## src/rtl/gf_mat_vec_mul_acc.sv

```systemverilog
// GF(2^8) matrix-vector multiplier: res = M*v, or res ^= M*v in accumulate mode, N_GF byte lanes per cycle.
// Latency: o_done in cycle R*W+3 after the start sample; M/v read from 1-cycle-latency memories, result readable when idle.
module gf_mat_vec_mul_acc #(
  parameter int          MAT_ROW_SIZE_BYTES = 8,
  parameter int          MAT_COL_SIZE_BYTES = 8,
  parameter int          N_GF               = 2,
  parameter logic [8:0]  GF_POLY            = 9'h11B,
  parameter int          PROC_SIZE          = N_GF * 8,
  parameter int          WORDS_PER_ROW      = (MAT_COL_SIZE_BYTES + N_GF - 1) / N_GF,
  parameter int          RES_WORDS          = (MAT_ROW_SIZE_BYTES + N_GF - 1) / N_GF,
  localparam int         MAT_AW = (MAT_ROW_SIZE_BYTES * WORDS_PER_ROW > 1) ?
                                  $clog2(MAT_ROW_SIZE_BYTES * WORDS_PER_ROW) : 1,
  localparam int         VEC_AW = (WORDS_PER_ROW > 1) ? $clog2(WORDS_PER_ROW) : 1,
  localparam int         RES_AW = (RES_WORDS > 1) ? $clog2(RES_WORDS) : 1
) (
  input  logic                 i_clk,
  input  logic                 i_rst_n,
  input  logic                 i_start,
  input  logic                 i_acc_en,
  output logic [MAT_AW-1:0]    o_mat_addr,
  output logic [VEC_AW-1:0]    o_vec_addr,
  input  logic [PROC_SIZE-1:0] i_mat,
  input  logic [PROC_SIZE-1:0] i_vec,
  input  logic                 i_res_en,
  input  logic [RES_AW-1:0]    i_res_addr,
  output logic [PROC_SIZE-1:0] o_res,
  output logic                 o_busy,
  output logic                 o_done
);

  localparam int R     = MAT_ROW_SIZE_BYTES;
  localparam int C     = MAT_COL_SIZE_BYTES;
  localparam int W     = WORDS_PER_ROW;
  localparam int NB    = RES_WORDS * N_GF;
  localparam int ROW_W = (NB > 1) ? $clog2(NB) : 1;

  localparam logic [ROW_W-1:0]  LAST_ROW  = ROW_W'(R - 1);
  localparam logic [VEC_AW-1:0] LAST_WORD = VEC_AW'(W - 1);

  typedef enum logic [1:0] {IDLE, RUN, DRAIN, DONE} state_t;

  state_t state_q, state_d;

  logic [ROW_W-1:0]  row_cnt;
  logic [VEC_AW-1:0] word_cnt;
  logic [MAT_AW-1:0] mat_cnt;
  logic              drain_cnt;
  logic              acc_mode;
  logic              last_pair;

  // Per-beat tags travel alongside the memory/multiply pipeline.
  logic              t1_vld, t1_first, t1_last;
  logic [ROW_W-1:0]  t1_row;
  logic              t2_vld, t2_first, t2_last;
  logic [ROW_W-1:0]  t2_row;
  logic              t3_vld, t3_first, t3_last;
  logic [ROW_W-1:0]  t3_row;

  logic [7:0]        prod_d, prod_q;
  logic [7:0]        acc_q, acc_base, acc_d;
  logic [7:0]        res_mem [NB];
  logic [PROC_SIZE-1:0] rd_word;

  function automatic logic [7:0] gf_mul(input logic [7:0] a, input logic [7:0] b);
    logic [7:0] p;
    logic [7:0] aa;
    p  = 8'h00;
    aa = a;
    for (int i = 0; i < 8; i++) begin
      if (b[i]) p = p ^ aa;
      aa = aa[7] ? ({aa[6:0], 1'b0} ^ GF_POLY[7:0]) : {aa[6:0], 1'b0};
    end
    return p;
  endfunction

  always_comb begin
    state_d   = state_q;
    last_pair = (row_cnt == LAST_ROW) && (word_cnt == LAST_WORD);
    case (state_q)
      IDLE:    if (i_start) state_d = RUN;
      RUN:     if (last_pair) state_d = DRAIN;
      DRAIN:   if (drain_cnt) state_d = DONE;
      DONE:    state_d = IDLE;
      default: state_d = IDLE;
    endcase
  end

  // Tail lanes past column C on a row's last word contribute nothing.
  always_comb begin
    prod_d = 8'h00;
    for (int j = 0; j < N_GF; j++) begin
      if (!(t2_last && ((W - 1) * N_GF + j >= C)))
        prod_d = prod_d ^ gf_mul(i_mat[8*j +: 8], i_vec[8*j +: 8]);
    end
  end

  always_comb begin
    acc_base = acc_q;
    if (t3_first) acc_base = acc_mode ? res_mem[t3_row] : 8'h00;
    acc_d = acc_base ^ prod_q;
  end

  always_comb begin
    rd_word = '0;
    if (int'(i_res_addr) < RES_WORDS) begin
      for (int j = 0; j < N_GF; j++)
        rd_word[8*j +: 8] = res_mem[ROW_W'(int'(i_res_addr) * N_GF + j)];
    end
  end

  always_ff @(posedge i_clk or negedge i_rst_n) begin
    if (!i_rst_n) begin
      state_q <= IDLE;
    end else begin
      state_q <= state_d;
    end
  end

  always_ff @(posedge i_clk or negedge i_rst_n) begin
    if (!i_rst_n) begin
      row_cnt    <= '0;
      word_cnt   <= '0;
      mat_cnt    <= '0;
      drain_cnt  <= 1'b0;
      acc_mode   <= 1'b0;
      o_mat_addr <= '0;
      o_vec_addr <= '0;
      o_busy     <= 1'b0;
      o_done     <= 1'b0;
      t1_vld     <= 1'b0;
      t1_first   <= 1'b0;
      t1_last    <= 1'b0;
      t1_row     <= '0;
      t2_vld     <= 1'b0;
      t2_first   <= 1'b0;
      t2_last    <= 1'b0;
      t2_row     <= '0;
      t3_vld     <= 1'b0;
      t3_first   <= 1'b0;
      t3_last    <= 1'b0;
      t3_row     <= '0;
      prod_q     <= 8'h00;
      acc_q      <= 8'h00;
    end else begin
      o_done <= 1'b0;
      t1_vld <= 1'b0;
      case (state_q)
        IDLE: begin
          if (i_start) begin
            acc_mode  <= i_acc_en;
            row_cnt   <= '0;
            word_cnt  <= '0;
            mat_cnt   <= '0;
            drain_cnt <= 1'b0;
            o_busy    <= 1'b1;
          end
        end
        RUN: begin
          o_mat_addr <= mat_cnt;
          o_vec_addr <= word_cnt;
          t1_vld     <= 1'b1;
          t1_first   <= (word_cnt == '0);
          t1_last    <= (word_cnt == LAST_WORD);
          t1_row     <= row_cnt;
          mat_cnt    <= mat_cnt + 1'b1;
          if (word_cnt == LAST_WORD) begin
            word_cnt <= '0;
            row_cnt  <= row_cnt + 1'b1;
          end else begin
            word_cnt <= word_cnt + 1'b1;
          end
        end
        DRAIN: drain_cnt <= 1'b1;
        DONE: begin
          o_busy <= 1'b0;
          o_done <= 1'b1;
        end
        default: ;
      endcase

      // t1 = address issued, t2 = memory data present, t3 = product registered.
      t2_vld   <= t1_vld;
      t2_first <= t1_first;
      t2_last  <= t1_last;
      t2_row   <= t1_row;
      t3_vld   <= t2_vld;
      t3_first <= t2_first;
      t3_last  <= t2_last;
      t3_row   <= t2_row;
      prod_q   <= prod_d;
      if (t3_vld) acc_q <= acc_d;
    end
  end

  always_ff @(posedge i_clk or negedge i_rst_n) begin
    if (!i_rst_n) begin
      for (int i = 0; i < NB; i++) res_mem[i] <= 8'h00;
      o_res <= '0;
    end else begin
      if (t3_vld && t3_last) res_mem[t3_row] <= acc_d;
      if (i_res_en && !o_busy) o_res <= rd_word;
    end
  end

endmodule

```

## config.mk

```make
export PLATFORM = asap7
export DESIGN_NAME = gf_mat_vec_mul_acc
export DESIGN_NICKNAME = d
export VERILOG_FILES = /design/src/rtl/gf_mat_vec_mul_acc.sv
export SDC_FILE = /design/constraint.sdc
export NUM_CORES = 1
export LEC_CHECK = 0
export ABC_CLOCK_PERIOD_IN_PS = 450
export BUFFER_PORTS_ARGS = -buffer_cell BUFx2_ASAP7_75t_R
export CORE_UTILIZATION = 40
export CORNER = WC
export CTS_BUF_LIST = BUFx4_ASAP7_75t_R
export CTS_CLUSTER_SIZE = 40
export DETAILED_ROUTE_END_ITERATION = 10
export GPL_ROUTABILITY_DRIVEN = 0
export PLACE_DENSITY_LB_ADDON = 0.15
export SKIP_LAST_GASP = 1
export SLEW_MARGIN = 40
export SYNTH_ARGS = -nofsm -noshare
export SYNTH_HDL_FRONTEND = slang
export SYNTH_SLANG_ARGS = --single-unit
```

## constraint.sdc

```tcl
# times in ps, capacitances in fF
create_clock -name i_clk -period 450 [get_ports i_clk]
set_input_delay 90 -clock i_clk [delete_from_list [all_inputs] [get_ports i_clk]]
set_output_delay 90 -clock i_clk [all_outputs]
set_load 2 [all_outputs]
```

After elaboration in Yosys (flattened, before gate mapping). Cells that the tools add are included.

Magnitude comparators: 4. Reductions and logical operators: 16. Muxes and demuxes: 62. Add/subtract/negate cells: 4. Eq/ne operators: 9. Bitwise operators: 33.

Operator list (number): $mux 8 (25); $xor 8x8->8 (16); $mux 5 (15); $bmux 8 s3 (3); $bwmux 64 (1); $not 4->4 (14); $demux 8 s3 (1); $mux 2 (5); $pmux 5 s2 (1); $ge 3x4->1 const B (2); $ne 2x2->1 const B (4); $pmux 2 s4 (1); $reduce_and 2->1 (4); $add 3x1->3 const B (2); $eq 2x2->1 const B (3); $mux 3 (2); $not 3->3 (2); $pmux 3 s2 (1); $reduce_and 3->1 (2); $reduce_bool 2->1 (3); $add 5x1->5 const B (1); $ge 4x4->1 const B (1); $logic_and 1x1->1 (4); $logic_not 2->1 (2); other kinds (9) (13).

Word-level logic and storage cells: 161. Flip-flop bits (word level): 137. Output and inout bits: 25. Input port bits: 39.

Depth between registers and ports, before layout. Gate-level depths: netlist of run 1.

Depth after elaboration: 17. Depth in mapped cells: 9. Depth with buffers taken out: 8.

Worst setup path after synthesis of run 1. No wires, ideal clock.

Path type: register -> register. Start point: reg t3_row[0]. End point: reg res_mem[56] (netlist name). Data arrival time: 455.0 ps. Data required time: 415.8 ps. Cell stages (with the launch flop): 8. Buffers on the path: 3. Period minus slack after synthesis: 489.2 ps. Path slack: -39.2 ps. Cells stage by stage: DFFASRHQNx1 INVx2 BUFx2 NOR3x1 BUFx2 NAND2x1 BUFx2 OA21x2.

Cells in the longest elaborated chain, start to end: 8. Elaborated cells between the ends (all ways): 13. Classes of those cells: order compare (2); mux (8); bitwise (2); reduce/logical (1).

Ends and longest elaborated chain: start, declared (RTL line 57) `logic [ROW_W-1:0] t3_row;`; start signal, assigned (RTL line 189) `t3_row <= t2_row;`; $not 3->4 (implied by the code) * (RTL line 99, 200); $bmux 8 s3 (RTL line 99) `if (t3_first) acc_base = acc_mode ? res_mem[t3_row] : 8'h00;`; $mux 8 (implied by the code) (2 in series) (RTL line 99); $mux 8 (2 in series) (RTL line 99); $xor 8x8->8 (RTL line 100) `acc_d = acc_base ^ prod_q;`; $bwmux 64 * (RTL line 200) `if (t3_vld && t3_last) res_mem[t3_row] <= acc_d;`; end signal, assigned by index (RTL line 200); end, declared (RTL line 61) `logic [7:0] res_mem [NB];`.

Mark *: on every way between the ends. The rest lies on a longest branch, timed or not. The select of a mux whose other input is x is not followed. A chain may end at the register's enable or synchronous reset.

Worst setup path after layout of run 1.
Start point: reg t3_row[0]. End point: reg res_mem[16] (netlist name).

The elaborated chain is that of the path after synthesis.

==> flow_summary.ini, run 1 <==
[outcome]
status = complete, but fails checks
violations = setup timing

[floorplan]
start_util_pct = 40.7
rows = 69
io_pins = 64
dieArea_sq_um = 438
die_w_um = 20.9
die_h_um = 20.9
core_sq_um = 352

[timing]
slew_headroom_pct = 52.2
setup_slack_ps = -45.3
setup_viol = 72
fmax_ghz = 2.02
clock_skew_ps = 9.90
hold_slack_ps = 22.6
layout_min_cycle_time_ps = 495
slew_viol_final = 0
hold_viol = 0
post-route-period-util_pct = 110
rsz0062_at_grt = true
worst_slew_pin_slew_ps = 153

[clock_tree]
tritoncts = built
clock_sinks = 137
cts_root_buf = BUFx4
clockBufferDepth = 2
clk_pin_slew_ps = 39
worstSkewPairLatency_ps = 113
htree_num_levels = 4
cts_made_buffers = 17

[detailed_routing]
finalWirelength_mm = 3.10
routed_via_density = 6.57
drt_iter0_drc = 185
dr.pass1.iters = 4
drc = 0
vias = 9704
ant_nets = 0
routedWlPerCell_um = 2.10

[synthesis]
yosysWarnings = 1
synth_top_area_share_pct = 36.2
async_flop_share_pct = 100
synthCells = 1032
ys.flop_type = DFFASRHQNx1
netlist-cell-type-count = 33
synthTopCellsByCount = NAND2x1 (145), DFFASRHQNx1 (137), XNOR2x2 (120), AND2x2 (114), INVx1 (109)
synthMostInstantiatedCell = NAND2x1
synth.largest_area_cell = DFFASRHQNx1
syn_avg_cell_area_sq_um = 0.139
synth_seq_cells = 137
synth_area_sq_um = 143
ys_seq_area_share_pct = 36.2
synthTopCellsByArea = DFFASRHQNx1 (36%), XNOR2x2 (13%), NAND2x1 (8.8%)

[critical_path]
crit_buf_inv = 2
path_cells = BUFx6f, BUFx12f, NAND2x1, OA211x2, OR4x1, AO22x2, XNOR2x2, OA21x2
cpPeakStageDelay_ps = 110
cp_num_cells = 8
critPathMaxFanout = 13
r2r_cells = 8
worstPathRequired_ps = 532
crit_slowest_cell = DFFASRHQNx1
crit_type = reg -> reg
arrival_ps = 577
cp-start-kind = register
critical-path-top-delay-family = compound AO/OA/AOI/OAI gates
cp-end-kind = register

[power_and_ir_drop]
ir_drop_mv = 2.88
p_per_area_mw_per_mm2 = 10800
power_w = 0.00184
p_leak_nw = 1630

[global_route]
grt_pass1_vias = 8836
grt_pass1_wl_mm = 4.78
grt-ovfl-total = 0
grt_usage_pct = 8.77
grt_max_degree = 49

[run]
max_cap_violations = 0

[cells_and_area]
design_area_sq_um = 170
synthToLayoutAreaGrowth_pct = 18.3
drive_gt1_share_pct = 48.9
final_nets = 1366
n_antenna_cell = 0

[place]
pre_cts_slack_ps = -63.6
hpwl_mm = 2.30
placed_cell_area_sq_um = 163
port_buffers = 63

[worst_hold_path]
hp-class = in -> async
worst paths after layout:
path	start	end	slack (ps)
worst max register to register	t3_row[0]	res_mem[16]	-45
worst min-delay path	i_rst_n	o_mat_addr[4]	23
max in group asynchronous	i_rst_n	o_res[11]	256
worst min register to register	t2_row[2]	t3_row[2]	62
min in group i_clk	i_start	drain_cnt	27
worst max-delay path	t3_row[0]	res_mem[16]	-45
per-stage QoR:
stage	util, %	TNS, ps	std cells
2_1_floorplan	-	-989	1168
3_3_place_gp	46.3	-4130	1426
3_5_place_dp	46.3	-4231	1426
4_1_cts	48.1	-2488	1475
5_1_grt	48.2	-3314	1478
6_report	48.2	-2537	1478
power breakdown:
group	total (W)	switching, W	leakage (nW)	internal [W]
logic	0.00104	0.000473	1240	0.000568
registers	0.000612	0.000113	340	0.000499
clock network	0.000186	0.000115	50.7	0.0000716
total	0.00184	0.000701	1630	0.00114
area by class of cell:
| type | count | area, sq um |
|---|---|---|
| tie cells | 137 | 5.99 |
| well taps | 138 | 4.02 |
| clock buffers | 19 | 1.94 |
| fillers | 1876 | 182 |
| multi-input cells | 731 | 83.4 |
| flip-flops and latches | 137 | 51.9 |
| repair buffers | 192 | 16.1 |
| inverters | 111 | 4.93 |
| clock inverters | 13 | 1.40 |
state kept, by name, summed over array words and instances, names as in the netlist, 2 cells and up:
register,flops
acc_q,8
mat_cnt,5
o_mat_addr,5
o_res,16
o_vec_addr,2
prod_q,8
res_mem,64
row_cnt,3
state_q,2
t1_row,3
t2_row,3
t3_row,3
word_cnt,2
cells in the final DEF (no fill, tap or decap), types with 2 or more instances in the layout:
master       instances
OR5x1                2
NAND2x1            142
XOR2x2              23
OR2x2                3
AND3x1              12
INVx1              108
BUFx2              149
BUFx6f              20
XNOR2x1             37
NOR2x1               6
AOI21x1             17
AND2x4               5
AND2x2             112
XNOR2x2            120
OR3x1               16
OAI22x1              2
AO32x1               3
BUFx3               19
OA21x2              88
TIEHIx1            137
XOR2x1               2
BUFx4f               2
OA211x2             64
NAND2x2              3
INVx6                2
AO21x1              38
INVx4                5
INVx3                5
OAI21x1             14
OA22x2               2
AO22x2               7
INVx2                2
DFFASRHQNx1        137
BUFx4               19
OR4x1               10
worst reg2reg max path: stages, from the launching register on:
cell         delay [ps]
DFFASRHQNx1         110
BUFx6f               48
BUFx12f              35
NAND2x1              14
OA211x2              55
OR4x1                62
AO22x2               48
XNOR2x2              58
OA21x2               39
cells by family (layout without fill, tap and decap cells):
logic type | count (synthesis) | after routing | synth area share [%]
and+or+nand+nor | 313 | 313 | 19.4
AOI/OAI and AO/OA | 236 | 236 | 17.7
xor gates and xnor gates | 174 | 182 | 19.8
buffers and inverters | 171 | 335 | 6.90
DFF | 137 | 137 | 36.2
other | 1 | 137 | 0.0305
routing by layer:
metal / track usage, % / wire [um] / share of wire (%) / vias to the layer above
M3: 18.3 / 1570 / 51 / 411
M2: 20.8 / 1250 / 40 / 5525
M6: 0 / 0 / 0 / 0
M1: - / - / - / 3725
M5: 1.45 / 41 / 1.3 / 0
M4: 1.97 / 231 / 7.5 / 43
M7: 0 / 0 / 0 / -
timing repair:
action / in CTS / in global routing
setup buffers: 7 / 0
endpoints found under the setup margin: 72 / 72
pin swaps: 16 / 1
endpoints found under the hold margin: 46 / 14
gates cloned: 8 / 0
hold buffers: 2 / 1
resized for setup: 26 / 1
Note: power is estimated with default switching activity, not from simulation.
==> run 2, diff against run 1 <==
--- a/config.mk
+++ b/config.mk
@@ -13,7 +13,9 @@
 export CTS_CLUSTER_SIZE = 40
 export DETAILED_ROUTE_END_ITERATION = 10
 export GPL_ROUTABILITY_DRIVEN = 0
+export GPL_TIMING_DRIVEN = 0
 export PLACE_DENSITY_LB_ADDON = 0.15
+export SKIP_CTS_REPAIR_TIMING = 1
 export SKIP_LAST_GASP = 1
 export SLEW_MARGIN = 40
 export SYNTH_ARGS = -nofsm -noshare
==> run 2 against run 1 <==
Net effect:
- via count is 0.16% lower
- largest cell class unchanged
- the run still ends with setup timing unresolved
- core utilization is 0.84 points lower
- highest routed layer unchanged
- worst hold slack worse by 8.5 ps
- wire length is 5.9% higher
- combinational power hardly changed
- sequential share of layout area is 0.54 points higher
- first-iteration DRC count is 1.1% lower
- die area stayed put
- clock power is 2% higher
==> flow_summary.ini, run 2 (synthesized netlist as in run 1, its figures left out) <==
[place]
pre_cts_slack_ps = -101
hpwl_mm = 2.35
port_buffers = 47
dpl.cell_count = 1356
placed_cell_area_sq_um = 159

[timing]
slew_viol_final = 0
layout_min_cycle_time_ps = 528
hold_viol = 0
clock_skew_ps = 11.8
final.setup.tns_ps = -4356
rsz0062_at_grt = true
slew_headroom_pct = 60.5
setup_viol = 72
worst_slew_pin_slew_ps = 127
setup_slack_ps = -78.1
post-route-period-util_pct = 117
fmax_ghz = 1.89

[detailed_routing]
drc = 0
routedWlPerCell_um = 2.32
dr.pass1.iters = 4
finalWirelength_mm = 3.28
drt_iter0_drc = 183
vias = 9688
routed_via_density = 6.85
ant_nets = 0

[run]
max_cap_violations = 0

[critical_path]
crit_type = reg -> reg
critPathMaxFanout = 8
arrival_ps = 613
cp-end-kind = register
cp-start-kind = register
reg2reg_slack_ps = -78
worstPathRequired_ps = 535

[clock_tree]
clock_sinks = 137
htree_num_levels = 4
cts_root_buf = BUFx4
cts_made_buffers = 17
clockBufferDepth = 2
tritoncts = built
clk_pin_slew_ps = 45
worstSkewPairLatency_ps = 118

[global_route]
grt_usage_pct = 8.78
grt_max_degree = 45
grt-ovfl-total = 0
grt_pass1_wl_mm = 4.76
grt_pass1_vias = 8634

[floorplan]
core_sq_um = 352
rows = 69
die_w_um = 20.9
dieArea_sq_um = 438
die_h_um = 20.9
io_pins = 64
start_util_pct = 40.7

[outcome]
violations = setup timing
status = complete, but fails checks

[cells_and_area]
final_nets = 1303
synthToLayoutAreaGrowth_pct = 16.2
finalNonFillerCells = 1415
n_antenna_cell = 0
final_cell_mix = NAND2x1 (142), DFFASRHQNx1 (137), TIEHIx1 (137)
mostFrequentLayoutCell = NAND2x1
reg_top3 = res_mem: 64 flops, o_res: 16 flops
largest_register_ff_count = 64
top_register = res_mem
drive_gt1_share_pct = 46.1
design_area_sq_um = 167

[power_and_ir_drop]
p_per_area_mw_per_mm2 = 11300
ir_drop_mv = 3.38
power_w = 0.00188
p_leak_nw = 1600

[worst_hold_path]
hp-class = in -> async
[run 2: final cells by class]
cell class	instances	area, sq um
timing repair buffer	69	6.34
sequential	137	51.9
buffer	60	6.60
clock inverter	15	1.90
clock buffer	17	1.74
tie	137	5.99
inverter	111	4.99
multi-input combinational	731	83.2
tap	138	4.02
fill	1912	185
[run 2: final timing paths]
| kind | start | to | cells past startpoint |
|---|---|---|---|
| min in group i_clk | i_acc_en | acc_mode | 3 |
| min reg2reg | t2_row[1] | t3_row[1] | 1 |
| max reg2reg | t3_row[2] | acc_q[5] | 9 |
| min | i_rst_n | mat_cnt[1] | 3 |
| max in group asynchronous | i_rst_n | res_mem[23] | 4 |
| max | t3_row[2] | acc_q[5] | 9 |
[run 2: power by group]
group	total (W)	internal, W	switching, W
logic	0.00106	0.000557	0.000499
registers	0.000635	0.000499	0.000135
clock network	0.000190	0.0000693	0.000121
[run 2: layer usage]
| metal | global-route usage (%) | wire length (um) |
|---|---|---|
| M2 | 20.5 | 1270 |
| M3 | 18.2 | 1710 |
| M4 | 1.88 | 225 |
| M5 | 2.10 | 82 |
| M6 | 0 | 0 |
| M7 | 0 | 0 |
[run 2: worst max-delay path, cell delays in order (launching register included)]
cell and delay, ps:
DFFASRHQNx1 95, BUFx6f 39, INVx5 12, AND2x4 34, BUFx12f 29, OA211x2 54
OR4x1 67, AO22x2 55, XNOR2x2 66, OA21x2 42
[run 2: metrics by stage]
step / util, % / hold WS, ps
detailed placement: 45.2 / 67.9
floorplan: - / 61.8
global placement: 44.9 / 67.7
CTS: 46.3 / -38.0
global route: 47.4 / 3.91
finish: 47.4 / 14.1
